File: src/rtl/timer_scheduler.sv
// Shared tick-based timeout engine: one delay counter time-shared between N_REQ requesters
// with round-robin arbitration; each owner receives a one-cycle done pulse on completion.
module timer_scheduler #(
  parameter int unsigned N_REQ = 4,
  parameter int unsigned CW    = 8
) (
  input  logic                clk,
  input  logic                reset,
  input  logic                tick_in,
  input  logic [N_REQ-1:0]    req,
  input  logic [N_REQ*CW-1:0] ticks,
  input  logic                abort,
  output logic [N_REQ-1:0]    grant,
  output logic [N_REQ-1:0]    done,
  output logic                busy,
  output logic [CW-1:0]       remaining
);

  localparam int unsigned PW = (N_REQ > 1) ? $clog2(N_REQ) : 1;

  typedef enum logic [1:0] {StIdle, StLoad, StRun, StDone} state_e;

  state_e           state_q, state_d;
  logic [N_REQ-1:0] grant_q, grant_d;
  logic [N_REQ-1:0] done_q, done_d;
  logic             busy_q, busy_d;
  logic [CW-1:0]    rem_q, rem_d;
  logic [PW-1:0]    ptr_q, ptr_d;
  logic [PW-1:0]    owner_q, owner_d;
  logic             tick_q;

  logic             tick_stb;
  logic             win_found;
  logic [PW-1:0]    win_idx;
  logic [PW-1:0]    cand;
  logic [N_REQ-1:0] win_oh;
  logic [CW-1:0]    owner_ticks;
  logic             owner_req;

  assign tick_stb = tick_in & ~tick_q;

  // Round-robin search starting one past the last served index.
  always_comb begin
    win_found = 1'b0;
    win_idx   = '0;
    win_oh    = '0;
    cand      = '0;
    for (int unsigned k = 1; k <= N_REQ; k++) begin
      cand = PW'((32'(ptr_q) + k) % N_REQ);
      if (!win_found && req[cand]) begin
        win_found    = 1'b1;
        win_idx      = cand;
        win_oh       = '0;
        win_oh[cand] = 1'b1;
      end
    end
  end

  always_comb begin
    owner_ticks = '0;
    owner_req   = 1'b0;
    for (int unsigned i = 0; i < N_REQ; i++) begin
      if (owner_q == PW'(i)) begin
        owner_ticks = ticks[i*CW +: CW];
        owner_req   = req[i];
      end
    end
  end

  always_comb begin
    state_d = state_q;
    grant_d = grant_q;
    done_d  = '0;
    rem_d   = rem_q;
    ptr_d   = ptr_q;
    owner_d = owner_q;
    unique case (state_q)
      StIdle: begin
        grant_d = '0;
        rem_d   = '0;
        if (win_found) begin
          grant_d = win_oh;
          owner_d = win_idx;
          state_d = StLoad;
        end
      end
      StLoad: begin
        rem_d = owner_ticks;
        if (owner_ticks == '0) begin
          done_d  = grant_q;
          state_d = StDone;
        end else begin
          state_d = StRun;
        end
      end
      StRun: begin
        // Abandonment outranks a coincident final tick.
        if (abort || !owner_req) begin
          grant_d = '0;
          rem_d   = '0;
          ptr_d   = owner_q;
          state_d = StIdle;
        end else if (tick_stb && rem_q != '0) begin
          rem_d = rem_q - 1'b1;
          if (rem_q == CW'(1)) begin
            done_d  = grant_q;
            state_d = StDone;
          end
        end
      end
      StDone: begin
        grant_d = '0;
        rem_d   = '0;
        ptr_d   = owner_q;
        state_d = StIdle;
      end
      default: state_d = StIdle;
    endcase
    busy_d = (state_d != StIdle);
  end

  always_ff @(posedge clk) begin
    if (reset) begin
      state_q <= StIdle;
      grant_q <= '0;
      done_q  <= '0;
      busy_q  <= 1'b0;
      rem_q   <= '0;
      ptr_q   <= PW'(N_REQ - 1);
      owner_q <= '0;
      tick_q  <= 1'b1;
    end else begin
      state_q <= state_d;
      grant_q <= grant_d;
      done_q  <= done_d;
      busy_q  <= busy_d;
      rem_q   <= rem_d;
      ptr_q   <= ptr_d;
      owner_q <= owner_d;
      tick_q  <= tick_in;
    end
  end

  assign grant     = grant_q;
  assign done      = done_q;
  assign busy      = busy_q;
  assign remaining = rem_q;

endmodule

File: config.mk
export PLATFORM = asap7
export DESIGN_NAME = timer_scheduler
export DESIGN_NICKNAME = d
export VERILOG_FILES = /design/src/rtl/timer_scheduler.sv
export SDC_FILE = /design/constraint.sdc
export NUM_CORES = 1
export LEC_CHECK = 0
export BUFFER_PORTS_ARGS = -buffer_cell BUFx4_ASAP7_75t_R
export CAP_MARGIN = 15
export CORE_MARGIN = 1
export CORE_UTILIZATION = 54
export CORNER = BC
export CTS_CLUSTER_SIZE = 28
export DETAILED_ROUTE_END_ITERATION = 16
export HOLD_SLACK_MARGIN = 2.0
export PLACE_DENSITY = 0.82
export SLEW_MARGIN = 20
export SYNTH_ARGS = -nofsm -noshare
export SYNTH_HDL_FRONTEND = slang
export SYNTH_SLANG_ARGS = --single-unit
File: constraint.sdc
# times in ps, capacitances in fF
create_clock -name clk -period 280 [get_ports clk]
set_clock_uncertainty 20 [all_clocks]
set_input_delay 56 -clock clk [delete_from_list [all_inputs] [get_ports clk]]
set_output_delay 56 -clock clk [all_outputs]
set_load 5 [all_outputs]
==> impl_metrics.prom, run 1 <==
# TYPE chip_impl_metric gauge
chip_impl_metric{name="depth_of_the_worst_hold_timing_path",unit=""} 2
chip_impl_metric{name="clkSinkCount",unit=""} 24
chip_impl_metric{name="clkLatencyLatePin",unit="ps"} 37
chip_impl_metric{name="maxSlewViolCount",unit=""} 0
chip_impl_metric{name="routability_congestion_estimate",unit=""} 0.523
chip_impl_metric{name="ys_seq_area_share",unit="%"} 26.3
chip_impl_metric{name="cts.repair_timing.setup_buffer_count",unit=""} 0
chip_impl_metric{name="hold_buffers",unit=""} 0
chip_impl_metric{name="worstPathArrival",unit="ps"} 250
chip_impl_metric{name="placementRows",unit=""} 25
chip_impl_metric{name="finalPower",unit="mW"} 0.392
chip_impl_metric{name="placed_cells",unit=""} 322
chip_impl_metric{name="post_synth_xor_area_fraction",unit="%"} 2.41
chip_impl_metric{name="switching_share",unit="%"} 35.0
chip_impl_metric{name="min_period_over_period",unit="%"} 84.9
chip_impl_metric{name="syn_to_final_growth",unit="%"} 23.9
chip_impl_metric{name="first_pass_iters",unit=""} 3
chip_impl_metric{name="yosys.area_share.simple",unit="%"} 23.8
chip_impl_metric{name="finalWirelength",unit="um"} 530
chip_impl_metric{name="synthDominantCellAreaShare",unit="%"} 26.3
chip_impl_info{name="cts_root_buffer",value="BUFx2"} 1
chip_impl_metric{name="drv_cap",unit=""} 0
chip_impl_metric{name="fin_nets",unit=""} 317
chip_impl_metric{name="relSlewSlack",unit="%"} 80.0
chip_impl_metric{name="async_set_or_reset_flop_fraction_in_the_synthesized_netlist",unit="%"} 0
chip_impl_metric{name="synth_compound_gate_area_share",unit="%"} 35.7
chip_impl_metric{name="final_antenna_net_count",unit=""} 0
chip_impl_metric{name="power-per-cell-area",unit="mW/mm^2"} 11900
chip_impl_metric{name="final_cells",unit=""} 326
chip_impl_metric{name="globalRouteTotalUtil",unit="%"} 8.40
chip_impl_metric{name="die_h",unit="um"} 9.02
chip_impl_metric{name="cts_made_buffers",unit=""} 3
chip_impl_metric{name="timing.critical_path.slowest_cell_delay",unit="ps"} 63
chip_impl_metric{name="num_antenna_cells",unit=""} 0
chip_impl_info{name="top_ff_cell_synth",value="DFFHQNx1"} 1
chip_impl_metric{name="mean_number_of_vias_per_cell",unit=""} 6.75
chip_impl_metric{name="netlist-cell-type-count",unit=""} 36
chip_impl_metric{name="cts-root-to-sink-buffers",unit=""} 2
chip_impl_metric{name="effective_utilization_at_floorplan",unit="%"} 56.7
chip_impl_info{name="result_of_the_run",value="completed"} 1
chip_impl_info{name="slowest_stage",value="DFFHQNx1"} 1
chip_impl_info{name="synth.most_common_cell",value="INVx1"} 1
chip_impl_info{name="post-synth-top-area-cell",value="DFFHQNx1"} 1
chip_impl_metric{name="reg2reg_slack",unit="ps"} 42
chip_impl_metric{name="finished_core_util",unit="%"} 70.2
chip_impl_metric{name="final_layout_size_suffix_gt1_share",unit="%"} 42.4
chip_impl_metric{name="max_freq",unit="GHz"} 4.21
chip_impl_metric{name="cts.htree.levels",unit=""} 1
chip_impl_metric{name="layout.filler_cells",unit=""} 280
chip_impl_metric{name="worst-slew-pin-transition",unit="ps"} 63.8
chip_impl_metric{name="fp.dieArea",unit="um^2"} 81.4
chip_impl_metric{name="setup-violations-final",unit=""} 0
chip_impl_metric{name="static-leakage-power",unit="nW"} 20.3
chip_impl_metric{name="power.net_switching",unit="mW"} 0.137
chip_impl_metric{name="vdd_ir_drop_max",unit="mV"} 3.06
chip_impl_metric{name="post_cts_resized",unit=""} 0
chip_impl_metric{name="starting_drc_count_in_detailed_routing",unit=""} 68
chip_impl_metric{name="timing.critical_path.fanout_max",unit=""} 27
chip_impl_metric{name="post_drt_wl_per_cell",unit="um"} 1.63
chip_impl_metric{name="postSynthNetCount",unit=""} 267
chip_impl_metric{name="i_o_pin_count",unit=""} 57
chip_impl_info{name="worstPathCellList",value="BUFx6f, NAND2x1, OA211x2, OA22x2, AND5x2, OA31x2"} 1
chip_impl_metric{name="yosysWarningCount",unit=""} 1
chip_impl_metric{name="hold_viol",unit=""} 0
chip_impl_metric{name="combinationalPowerShare",unit="%"} 45.0
chip_impl_metric{name="routed-via-count",unit=""} 2199
chip_impl_metric{name="intPower",unit="mW"} 0.255
chip_impl_metric{name="totalNegativeSetupSlack",unit="ps"} 0
chip_impl_metric{name="cts.reportedPaths.clkPinSlew",unit="ps"} 33
chip_impl_metric{name="grt_pass1_vias",unit=""} 2072
chip_impl_metric{name="timing.reg2reg.worst_path_depth",unit=""} 6
chip_impl_metric{name="post_synth_fa_ha_maj_area_fraction",unit="%"} 0
chip_impl_metric{name="yosys_register_bits",unit=""} 24
chip_impl_metric{name="die_width",unit="um"} 9.02
chip_impl_info{name="kind_of_launch_point_of_the_worst_setup_path",value="flop"} 1
chip_impl_metric{name="worst_ep_required_time",unit="ps"} 292
chip_impl_info{name="worstSetupEndpointType",value="flop"} 1
chip_impl_metric{name="grt_pass1_wl",unit="um"} 872
chip_impl_info{name="setup_repair_after_global_routing_missed_its_margin",value="false"} 1
chip_impl_metric{name="drcViolationCount",unit=""} 0
chip_impl_info{name="netlist_top_cells_count",value="INVx1 (40), OA211x2 (27), NAND2x1 (25)"} 1
chip_impl_info{name="post_synth_main_area_contributors",value="DFFHQNx1 (26%), OA211x2 (12%), NAND2x1 (8.2%), INVx1 (6.6%), AOI211x1 (4.6%)"} 1
chip_impl_info{name="cts_tree",value="built"} 1
chip_impl_metric{name="postSynthCellCount",unit=""} 227
chip_impl_info{name="setup.worst_path.class",value="reg -> reg"} 1
chip_impl_metric{name="port_buffers",unit=""} 56
chip_impl_metric{name="grt_start_max_net_pins",unit=""} 28
chip_impl_metric{name="share_clk_of_total_power",unit="%"} 15.3
chip_impl_metric{name="p_seq_share",unit="%"} 39.7
chip_impl_metric{name="globalRouteOverflowTotal",unit=""} 0
chip_impl_metric{name="post-dp-hpwl",unit="um"} 431
chip_impl_metric{name="synthesis.area",unit="um^2"} 26.6
chip_impl_metric{name="min_period",unit="ps"} 238
chip_impl_metric{name="avgSynthCellArea",unit="um^2"} 0.117
chip_impl_metric{name="fp.coreArea",unit="um^2"} 47.0
chip_impl_metric{name="holdWs",unit="ps"} 17.4
chip_impl_info{name="dominant_combinational_cell_family_by_area_after_synthesis",value="compound AO/OA/AOI/OAI gates"} 1
chip_impl_info{name="hold_class",value="in -> reg"} 1
registers in the layout, indices dropped and copies added (netlist names):
name	count
busy	1
tick_q	1
state_q	2
grant	4
remaining	8
ptr_q	2
owner_q	2
done	4
cell type report:
type                    instances  area (um^2)  area share, %
clock inverters                 1       0.0729          0.221
inverters                      41         1.81           5.48
flip-flops and latches         24         7.00           21.2
well taps                      50         1.46           4.42
repair buffers                 58         5.95           18.0
multi-input cells             149         16.5           50.0
clock buffers                   3        0.219          0.663
cells by family after synthesis:
group / Yosys count
compound gates: 77
simple gates: 68
buf+inv: 54
flops: 24
xor+xnor: 4
per-layer routing:
layer | vias up | wire length [um] | GRT usage (%) | part of all wire (%)
M1 | 898 | - | - | -
M2 | 1113 | 192 | 18.8 | 36
M3 | 152 | 235 | 15.1 | 44
M4 | 36 | 67 | 3.33 | 13
M5 | 0 | 35 | 4.09 | 6.6
M6 | 0 | 0 | 0 | 0
M7 | - | 0 | 0 | 0
per-stage QoR:
step / worst slack (ps) / area [um^2]
floorplan: 70.4 / 26.6
global placement: 41.4 / 32.7
detailed placement: 40.5 / 32.7
CTS: 46.0 / 33.0
global route: 37.0 / 33.0
finish: 42.2 / 33.0
power groups by stage:
stage	Sequential [mW]	Clock [mW]	Combinational, mW
floorplan	0.156	0	0.145
global placement	0.160	0	0.175
detailed placement	0.160	0	0.176
CTS	0.155	0.0597	0.177
global route	0.156	0.0636	0.183
finish	0.155	0.0601	0.176
placed cells by master (no fill, tap or decap), types with 2 or more instances in the layout:
master	netlist	routed
BUFx4	0	56
INVx1	40	40
OA211x2	27	27
NAND2x1	25	25
DFFHQNx1	24	24
AO21x1	13	13
OR3x1	12	12
AND3x1	11	11
AOI211x1	7	7
OA21x2	7	7
AND2x2	5	5
AOI21x1	5	5
AO32x1	5	5
NOR2x1	5	5
OA22x2	3	3
XNOR2x2	3	3
AO22x1	3	3
BUFx2	8	3
AO211x2	2	2
AND4x1	2	2
OR2x2	2	2
OR4x1	2	2
critical path: cells and delay by family (launching register included):
| family | cells | cell delay, ps |
|---|---|---|
| buf+inv | 1 | 30 |
| flops | 1 | 63 |
| simple gates | 2 | 49 |
| compound gates | 3 | 64 |
path summary, 6_finish.rpt:
check | to | start
setup reg to reg | busy$_SDFF_PP0_ | owner_q[1]$_SDFFE_PP0P_
setup / recovery | busy$_SDFF_PP0_ | owner_q[1]$_SDFFE_PP0P_
hold reg to reg | grant[2]$_SDFFE_PP0P_ | grant[2]$_SDFFE_PP0P_
hold / removal | remaining[7]$_SDFFE_PP0P_ | reset
(Power assumes the default switching activity.)
==> run 2, diff against run 1 <==
--- a/config.mk
+++ b/config.mk
@@ -5,15 +5,16 @@
 export SDC_FILE = /design/constraint.sdc
 export NUM_CORES = 1
 export LEC_CHECK = 0
+export ABC_AREA = 1
 export BUFFER_PORTS_ARGS = -buffer_cell BUFx4_ASAP7_75t_R
 export CAP_MARGIN = 15
 export CORE_MARGIN = 1
-export CORE_UTILIZATION = 54
+export CORE_UTILIZATION = 50
 export CORNER = BC
 export CTS_CLUSTER_SIZE = 28
 export DETAILED_ROUTE_END_ITERATION = 16
 export HOLD_SLACK_MARGIN = 2.0
-export PLACE_DENSITY = 0.82
+export PLACE_DENSITY = 0.79
 export SLEW_MARGIN = 20
 export SYNTH_ARGS = -nofsm -noshare
 export SYNTH_HDL_FRONTEND = slang
==> constraint.sdc (replaced) <==
# times in ps, capacitances in fF
create_clock -name clk -period 210 [get_ports clk]
set_clock_uncertainty 20 [all_clocks]
set_input_delay 42 -clock clk [delete_from_list [all_inputs] [get_ports clk]]
set_output_delay 42 -clock clk [all_outputs]
set_load 5 [all_outputs]
==> run 2 against run 1 <==
The flow now finishes with violations (setup timing). Global-route usage about the same. Via count grew 13%. Synthesized cell count rose by 15%. Maximum frequency up 11%. Critical endpoint is now grant[1]$_SDFFE_PP0P_. Area after synthesis increased by 14%. Clock power increased by 33%. Largest cell class unchanged. Wire length increased by 21%. Final area is 29% higher. Highest routed layer unchanged. Critical path type unchanged.
==> impl_metrics.prom, run 2 <==
# TYPE chip_impl_metric gauge
chip_impl_metric{name="hold_viol",unit=""} 0
chip_impl_metric{name="routability_congestion_estimate",unit=""} 0.546
chip_impl_metric{name="routed-via-count",unit=""} 2487
chip_impl_metric{name="worst-slew-pin-transition",unit="ps"} 44.1
chip_impl_metric{name="reg2reg_slack",unit="ps"} -4
chip_impl_metric{name="holdWs",unit="ps"} 6.75
chip_impl_metric{name="relSlewSlack",unit="%"} 86.2
chip_impl_metric{name="drcViolationCount",unit=""} 0
chip_impl_metric{name="netlist-cell-type-count",unit=""} 33
chip_impl_metric{name="globalRouteOverflowTotal",unit=""} 0
chip_impl_metric{name="post_drt_wl_per_cell",unit="um"} 1.49
chip_impl_metric{name="ys_seq_area_share",unit="%"} 23.1
chip_impl_metric{name="setup-violations-final",unit=""} 4
chip_impl_metric{name="die_width",unit="um"} 9.78
chip_impl_info{name="top_ff_cell_synth",value="DFFHQNx1"} 1
chip_impl_metric{name="cts.reportedPaths.clkPinSlew",unit="ps"} 33
chip_impl_info{name="most-common-layout-cells",value="BUFx4 (56), BUFx3 (43), INVx1 (38), NAND2x1 (38), DFFHQNx1 (23)"} 1
chip_impl_metric{name="async_set_or_reset_flop_fraction_in_the_synthesized_netlist",unit="%"} 0
chip_impl_info{name="synth.most_common_cell",value="NAND2x1"} 1
chip_impl_info{name="setup.worst_path.class",value="reg -> reg"} 1
chip_impl_metric{name="num_antenna_cells",unit=""} 0
chip_impl_metric{name="post_synth_fa_ha_maj_area_fraction",unit="%"} 0
chip_impl_metric{name="postSynthCellCount",unit=""} 262
chip_impl_metric{name="grt_start_max_net_pins",unit=""} 15
chip_impl_info{name="regToRegStartpoint",value="ptr_q[0]$_SDFFE_PP1P_"} 1
chip_impl_metric{name="globalRouteTotalUtil",unit="%"} 8.39
chip_impl_info{name="post_synth_main_area_contributors",value="DFFHQNx1 (23%), NAND2x1 (12%), OAI21x1 (7.7%), AOI21x1 (6.2%), INVx1 (5.8%)"} 1
chip_impl_metric{name="synthesis.area",unit="um^2"} 30.2
chip_impl_metric{name="yosysWarningCount",unit=""} 1
chip_impl_metric{name="clkSinkCount",unit=""} 24
chip_impl_metric{name="max_freq",unit="GHz"} 4.68
chip_impl_metric{name="number_of_flip_flops_under_the_largest_register_name",unit=""} 8
chip_impl_metric{name="die_h",unit="um"} 9.78
chip_impl_info{name="setup_repair_after_global_routing_missed_its_margin",value="true"} 1
chip_impl_metric{name="postLayoutSetupSlackWorst",unit="ps"} -3.65
chip_impl_metric{name="port_buffers",unit=""} 56
chip_impl_metric{name="syn_to_final_growth",unit="%"} 41.2
chip_impl_metric{name="timing.critical_path.fanout_max",unit=""} 6
chip_impl_metric{name="maxSlewViolCount",unit=""} 0
chip_impl_metric{name="postSynthNetCount",unit=""} 302
chip_impl_metric{name="worstPathArrival",unit="ps"} 221
chip_impl_metric{name="mean_number_of_vias_per_cell",unit=""} 5.81
chip_impl_metric{name="finalPower",unit="mW"} 0.775
chip_impl_metric{name="power-per-cell-area",unit="mW/mm^2"} 18100
chip_impl_metric{name="avgSynthCellArea",unit="um^2"} 0.115
chip_impl_info{name="mostFrequentLayoutCell",value="BUFx4"} 1
chip_impl_metric{name="yosys.area_share.simple",unit="%"} 34.7
chip_impl_info{name="post-synth-top-area-cell",value="DFFHQNx1"} 1
chip_impl_metric{name="min_period_over_period",unit="%"} 102
chip_impl_info{name="crit_start",value="ptr_q[0]$_SDFFE_PP1P_"} 1
chip_impl_metric{name="cts_made_buffers",unit=""} 3
chip_impl_metric{name="final_layout_size_suffix_gt1_share",unit="%"} 47.3
chip_impl_metric{name="placementRows",unit=""} 28
chip_impl_metric{name="first_pass_iters",unit=""} 2
chip_impl_metric{name="i_o_pin_count",unit=""} 57
chip_impl_info{name="worstSetupEndpointType",value="flop"} 1
chip_impl_metric{name="worst_ep_required_time",unit="ps"} 217
chip_impl_metric{name="min_period",unit="ps"} 214
chip_impl_metric{name="cts-root-to-sink-buffers",unit=""} 2
chip_impl_metric{name="starting_drc_count_in_detailed_routing",unit=""} 11
chip_impl_metric{name="synthDominantCellAreaShare",unit="%"} 23.1
chip_impl_metric{name="fp.dieArea",unit="um^2"} 95.6
chip_impl_info{name="hold_class",value="in -> reg"} 1
chip_impl_metric{name="post-dp-hpwl",unit="um"} 538
chip_impl_metric{name="clkLatencyLatePin",unit="ps"} 38
chip_impl_metric{name="timing.reg2reg.worst_path_depth",unit=""} 11
chip_impl_metric{name="yosys_register_bits",unit=""} 24
chip_impl_metric{name="vdd_ir_drop_max",unit="mV"} 4.34
chip_impl_metric{name="final_antenna_net_count",unit=""} 0
chip_impl_metric{name="effective_utilization_at_floorplan",unit="%"} 51.8
chip_impl_metric{name="drv_cap",unit=""} 0
chip_impl_info{name="worst_r2r_endpoint",value="grant[1]$_SDFFE_PP0P_"} 1
chip_impl_metric{name="fin_nets",unit=""} 413
chip_impl_metric{name="totalNegativeSetupSlack",unit="ps"} -9.05
chip_impl_metric{name="grt_pass1_wl",unit="um"} 1060
chip_impl_info{name="cts_root_buffer",value="BUFx2"} 1
chip_impl_metric{name="finalWirelength",unit="um"} 639
chip_impl_info{name="violations_in_the_final_reports",value="setup timing"} 1
chip_impl_metric{name="grt_pass1_vias",unit=""} 2470
chip_impl_info{name="worstSetupEndpoint",value="grant[1]$_SDFFE_PP0P_"} 1
chip_impl_info{name="netlist_top_cells_count",value="NAND2x1 (41), INVx1 (40), DFFHQNx1 (24)"} 1
chip_impl_metric{name="post_synth_xor_area_fraction",unit="%"} 2.65
chip_impl_metric{name="static-leakage-power",unit="nW"} 30.7
chip_impl_metric{name="finished_core_util",unit="%"} 73.1
chip_impl_metric{name="synth_compound_gate_area_share",unit="%"} 27.8
chip_impl_info{name="cts_tree",value="built"} 1
chip_impl_metric{name="cts.htree.levels",unit=""} 1
chip_impl_metric{name="fp.coreArea",unit="um^2"} 58.4
chip_impl_info{name="kind_of_launch_point_of_the_worst_setup_path",value="flop"} 1
chip_impl_info{name="result_of_the_run",value="finished, violations left"} 1
chip_impl_info{name="dominant_combinational_cell_family_by_area_after_synthesis",value="simple AND/OR/NAND/NOR gates"} 1
==> run 2: cell count changes after synthesis, moves of 11 or more <==
cell | previous run | this run
OA211x2 | 27 | 1
OAI21x1 | 1 | 20
NAND2x1 | 25 | 41
NOR2x1 | 5 | 20
AOI21x1 | 5 | 16
==> run 2: logic make-up after synthesis <==
logic type | Yosys count
buffers and inverters | 54
XOR/XNOR | 5
AO/OA/AOI/OAI | 72
flip-flops | 24
AND/OR/NAND/NOR | 107
==> run 2: critical path, cell delays in order, from the launching register on <==
cell      delay [ps]
DFFHQNx1          46
BUFx6f            20
NAND2x2            9
OAI21x1           12
INVx2             11
BUFx3             14
NAND2x1            6
AOI21x1           15
NAND2x2           14
NOR2x1            12
NOR3x1            11
OAI21x1           11
==> run 2: routing by layer <==
layer	wire [um]	track usage, %	up-vias	share of wire, %
M7	0	0	-	0
M6	0	0	0	0
M5	27	2.97	0	4.2
M4	51	2.14	35	8.0
M3	318	17.0	133	50
M2	241	18.6	1257	38
M1	-	-	1062	-
==> run 2: what timing repair did <==
item | 4_1_cts | 5_1_grt
gates resized for setup | 5 | 11
pin swaps | 11 | 17
setup buffers | 1 | 6
hold endpoints to repair | 3 | 0
cloned | 1 | 0
setup endpoints to repair | 9 | 18
hold buffers | 2 | 0
==> run 2: stage by stage <==
step / setup WS, ps / instance area (um^2) / std cells
floorplan: -6.09 / 30.2 / 262
global placement: -1.64 / 41.0 / 415
detailed placement: -4.31 / 41.0 / 415
CTS: -1.08 / 41.8 / 423
global route: -9.82 / 42.7 / 428
finish: -3.65 / 42.7 / 428
==> run 2: worst min path at each step <==
stage	slack, ps	to	cells past startpoint	from
global route	7	remaining[7]$_SDFFE_PP0P_	3	reset
global placement	15	grant[3]$_SDFFE_PP0P_	1	grant[3]$_SDFFE_PP0P_
floorplan	14	grant[3]$_SDFFE_PP0P_	1	grant[3]$_SDFFE_PP0P_
CTS	7	owner_q[1]$_SDFFE_PP0P_	3	reset
finish	7	remaining[7]$_SDFFE_PP0P_	3	reset
detailed placement	15	grant[3]$_SDFFE_PP0P_	1	grant[3]$_SDFFE_PP0P_
==> run 2: cell type report <==
cell class                      instances  area (um^2)
Clock buffer                            3        0.219
Clock inverter                          1       0.0729
Fill cell                             335         15.7
Inverter                               46         2.32
Multi-Input combinational cell        184         20.0
Sequential cell                        24         7.01
Tap cell                               56         1.63
Timing Repair Buffer                  114         11.4
==> run 2: power by group <==
group          switching [mW]  total [mW]  internal, mW  leakage [nW]
sequential             0.0114       0.212         0.201          3.85
combinational           0.252       0.482         0.230          26.6
clock                  0.0577      0.0802        0.0225         0.179
==> run 3, diff against run 2 <==
--- a/config.mk
+++ b/config.mk
@@ -7,7 +7,6 @@
 export LEC_CHECK = 0
 export ABC_AREA = 1
 export BUFFER_PORTS_ARGS = -buffer_cell BUFx4_ASAP7_75t_R
-export CAP_MARGIN = 15
 export CORE_MARGIN = 1
 export CORE_UTILIZATION = 50
 export CORNER = BC
==> constraint.sdc (replaced) <==
# times in ps, capacitances in fF
create_clock -name clk -period 210 [get_ports clk]
set_clock_uncertainty 20 [all_clocks]
set_input_delay 21 -clock clk [delete_from_list [all_inputs] [get_ports clk]]
set_output_delay 21 -clock clk [all_outputs]
set_load 5 [all_outputs]
==> run 3 against run 2 <==
The run still ends with setup timing unresolved. Register-to-register slack improved by 2 ps. Sequential share of layout area increased by 0.096 points. Clock-buffer cell count unchanged. Critical endpoint is now busy$_SDFF_PP0_. Largest cell class unchanged.
==> impl_metrics.prom, run 3 (same netlist as run 2, synthesis figures left out) <==
# TYPE chip_impl_metric gauge
chip_impl_metric{name="timing.critical_path.fanout_max",unit=""} 6
chip_impl_metric{name="mean_number_of_vias_per_cell",unit=""} 5.84
chip_impl_metric{name="timing.critical_path.slowest_cell_delay",unit="ps"} 44
chip_impl_metric{name="grt_pass1_wl",unit="um"} 1060
chip_impl_metric{name="final_antenna_net_count",unit=""} 0
chip_impl_metric{name="i_o_pin_count",unit=""} 57
chip_impl_metric{name="cts.htree.levels",unit=""} 1
chip_impl_info{name="crit_path_frequent_cell",value="NAND2x1"} 1
chip_impl_metric{name="setup-violations-final",unit=""} 5
chip_impl_metric{name="detailed_place.area",unit="um^2"} 40.1
chip_impl_metric{name="drcViolationCount",unit=""} 0
chip_impl_info{name="worst_r2r_endpoint",value="busy$_SDFF_PP0_"} 1
chip_impl_metric{name="final_layout_size_suffix_gt1_share",unit="%"} 48.8
chip_impl_metric{name="clkLatencyLatePin",unit="ps"} 38
chip_impl_metric{name="finalInstanceArea",unit="um^2"} 42.4
chip_impl_info{name="setup_repair_after_global_routing_missed_its_margin",value="true"} 1
chip_impl_metric{name="post_drt_wl_per_cell",unit="um"} 1.48
chip_impl_info{name="cts_tree",value="built"} 1
chip_impl_info{name="mostFrequentLayoutCell",value="BUFx4"} 1
chip_impl_metric{name="routed-via-count",unit=""} 2484
chip_impl_metric{name="first_pass_iters",unit=""} 4
chip_impl_metric{name="maxSlewViolCount",unit=""} 0
chip_impl_metric{name="power-per-cell-area",unit="mW/mm^2"} 18200
chip_impl_metric{name="fp.dieArea",unit="um^2"} 95.6
chip_impl_info{name="most-common-layout-cells",value="BUFx4 (56), BUFx3 (40), NAND2x1 (37), INVx1 (35), DFFHQNx1 (23)"} 1
chip_impl_metric{name="worst-slew-pin-transition",unit="ps"} 46.0
chip_impl_metric{name="postLayoutSetupSlackWorst",unit="ps"} -1.70
chip_impl_metric{name="drv_cap",unit=""} 0
chip_impl_metric{name="critPathBufInv",unit=""} 3
chip_impl_metric{name="fp.coreArea",unit="um^2"} 58.4
chip_impl_metric{name="cts-root-to-sink-buffers",unit=""} 2
chip_impl_info{name="hold_class",value="in -> reg"} 1
chip_impl_metric{name="totalNegativeSetupSlack",unit="ps"} -4.76
chip_impl_metric{name="hold_viol",unit=""} 0
chip_impl_metric{name="depth_of_the_worst_hold_timing_path",unit=""} 4
chip_impl_info{name="worstSetupEndpointType",value="flop"} 1
chip_impl_info{name="cpLargestDelayFamily",value="simple AND/OR/NAND/NOR gates"} 1
chip_impl_metric{name="port_buffers",unit=""} 56
chip_impl_metric{name="globalRouteOverflowTotal",unit=""} 0
chip_impl_metric{name="globalRouteTotalUtil",unit="%"} 8.31
chip_impl_metric{name="vdd_ir_drop_max",unit="mV"} 4.23
chip_impl_info{name="cts_root_buffer",value="BUFx2"} 1
chip_impl_metric{name="grt_pass1_vias",unit=""} 2461
chip_impl_metric{name="number_of_flip_flops_under_the_largest_register_name",unit=""} 8
chip_impl_metric{name="placed_cells",unit=""} 405
chip_impl_info{name="violations_in_the_final_reports",value="setup timing"} 1
chip_impl_info{name="timing.hold.worst.start",value="tick_in"} 1
chip_impl_info{name="result_of_the_run",value="finished, violations left"} 1
chip_impl_metric{name="clkSinkCount",unit=""} 24
chip_impl_metric{name="die_h",unit="um"} 9.78
chip_impl_metric{name="relSlewSlack",unit="%"} 85.6
chip_impl_metric{name="die_width",unit="um"} 9.78
chip_impl_metric{name="post-dp-hpwl",unit="um"} 516
chip_impl_metric{name="syn_to_final_growth",unit="%"} 40.4
chip_impl_metric{name="worst_ep_required_time",unit="ps"} 220
chip_impl_metric{name="effective_utilization_at_floorplan",unit="%"} 51.8
chip_impl_info{name="setup.worst_path.class",value="reg -> reg"} 1
chip_impl_info{name="regToRegStartpoint",value="owner_q[1]$_SDFFE_PP0P_"} 1
chip_impl_metric{name="grt_start_max_net_pins",unit=""} 15
chip_impl_metric{name="starting_drc_count_in_detailed_routing",unit=""} 33
chip_impl_metric{name="static-leakage-power",unit="nW"} 30.5
chip_impl_metric{name="worstPathArrival",unit="ps"} 221
chip_impl_info{name="kind_of_launch_point_of_the_worst_setup_path",value="flop"} 1
chip_impl_metric{name="num_antenna_cells",unit=""} 0
chip_impl_metric{name="placementRows",unit=""} 28
chip_impl_metric{name="cts.reportedPaths.clkPinSlew",unit="ps"} 33
chip_impl_metric{name="final_cells",unit=""} 425
chip_impl_metric{name="max_freq",unit="GHz"} 4.72
chip_impl_metric{name="cts_made_buffers",unit=""} 3
chip_impl_info{name="worstPathCellList",value="BUFx6f, INVx8, BUFx6f, NAND3x1, NAND2x1, NOR2x1, NAND2x1, NOR2x1, NAND2x1, OAI21x1, AOI21x1, NAND2x1"} 1
chip_impl_metric{name="timing.reg2reg.worst_path_depth",unit=""} 12
chip_impl_info{name="worstHoldEndpoint",value="tick_q$_SDFF_PP1_"} 1
chip_impl_metric{name="min_period_over_period",unit="%"} 101
chip_impl_metric{name="finalWirelength",unit="um"} 627
chip_impl_metric{name="routability_congestion_estimate",unit=""} 0.577
chip_impl_metric{name="fin_nets",unit=""} 410
chip_impl_metric{name="min_period",unit="ps"} 212
chip_impl_info{name="slowest_stage",value="DFFHQNx1"} 1
chip_impl_metric{name="reg2reg_slack",unit="ps"} -2
==> run 3: cell types whose count changed in the layout (fill, tap and decap cells not counted), moves of 2 or more <==
cell	before	now
AO22x2	0	3
INVx2	3	6
BUFx6f	12	10
BUFx3	43	40
BUFx2	6	8
AO22x1	3	0
INVx1	38	35
==> run 3: how the worst max path moves through the flow <==
stage | start | endpoint | slack [ps] | cells after the start
2_1_floorplan | owner_q[1]$_SDFFE_PP0P_ | remaining[3]$_SDFFE_PP0P_ | -6 | 10
3_3_place_gp | owner_q[0]$_SDFFE_PP0P_ | busy$_SDFF_PP0_ | -0.9 | 10
3_5_place_dp | owner_q[0]$_SDFFE_PP0P_ | busy$_SDFF_PP0_ | -6 | 10
4_1_cts | owner_q[1]$_SDFFE_PP0P_ | busy$_SDFF_PP0_ | -0.4 | 10
5_1_grt | owner_q[1]$_SDFFE_PP0P_ | busy$_SDFF_PP0_ | -9 | 12
6_report | owner_q[1]$_SDFFE_PP0P_ | busy$_SDFF_PP0_ | -2 | 12
==> run 3: final cells by class <==
type | instances | area [um^2]
fillers | 311 | 15.9
flip-flops and latches | 24 | 7.01
multi-input cells | 184 | 20.1
well taps | 56 | 1.63
repair buffers | 111 | 11.0
inverters | 46 | 2.38
clock buffers | 3 | 0.219
clock inverters | 1 | 0.0729
==> run 3: power breakdown <==
group	internal [mW]	switching [mW]	leakage (nW)	total, mW
Clock	0.0226	0.0585	0.179	0.0811
Combinational	0.227	0.252	26.5	0.480
Sequential	0.201	0.0113	3.85	0.212
==> run 3: tightest hold or removal path: cells and delay by family <==
family / cells / cell delay (ps)
simple gates: 1 / 15
buf+inv: 3 / 41
==> run 3: per-layer routing <==
metal | track usage, % | wire length [um] | vias up
M1 | - | - | 1056
M2 | 18.5 | 245 | 1273
M3 | 16.6 | 303 | 119
M4 | 2.39 | 48 | 36
M5 | 2.84 | 29 | 0
M6 | 0 | 0 | 0
M7 | 0 | 0 | -
==> run 3: what timing repair did <==
action / 4_1_cts / 5_1_grt
resized for setup: 6 / 15
gates cloned: 1 / 0
hold buffers: 5 / 0
setup buffers: 4 / 6
endpoints found under the setup margin: 10 / 19
pin swaps: 7 / 24
hold endpoints to repair: 6 / 0
==> run 3: stage by stage <==
stage,setup WS (ps),hold slack (ps),total power [mW],util [%]
after CTS,-0.400,3.81,0.754,71.0
after detailed placement,-5.52,15.1,0.665,68.7
after global routing,-9.02,4.51,0.799,72.7
final,-1.70,5.11,0.773,72.7
after global placement,-0.925,14.7,0.661,68.7
after floorplan,-6.09,6.24,0.548,-
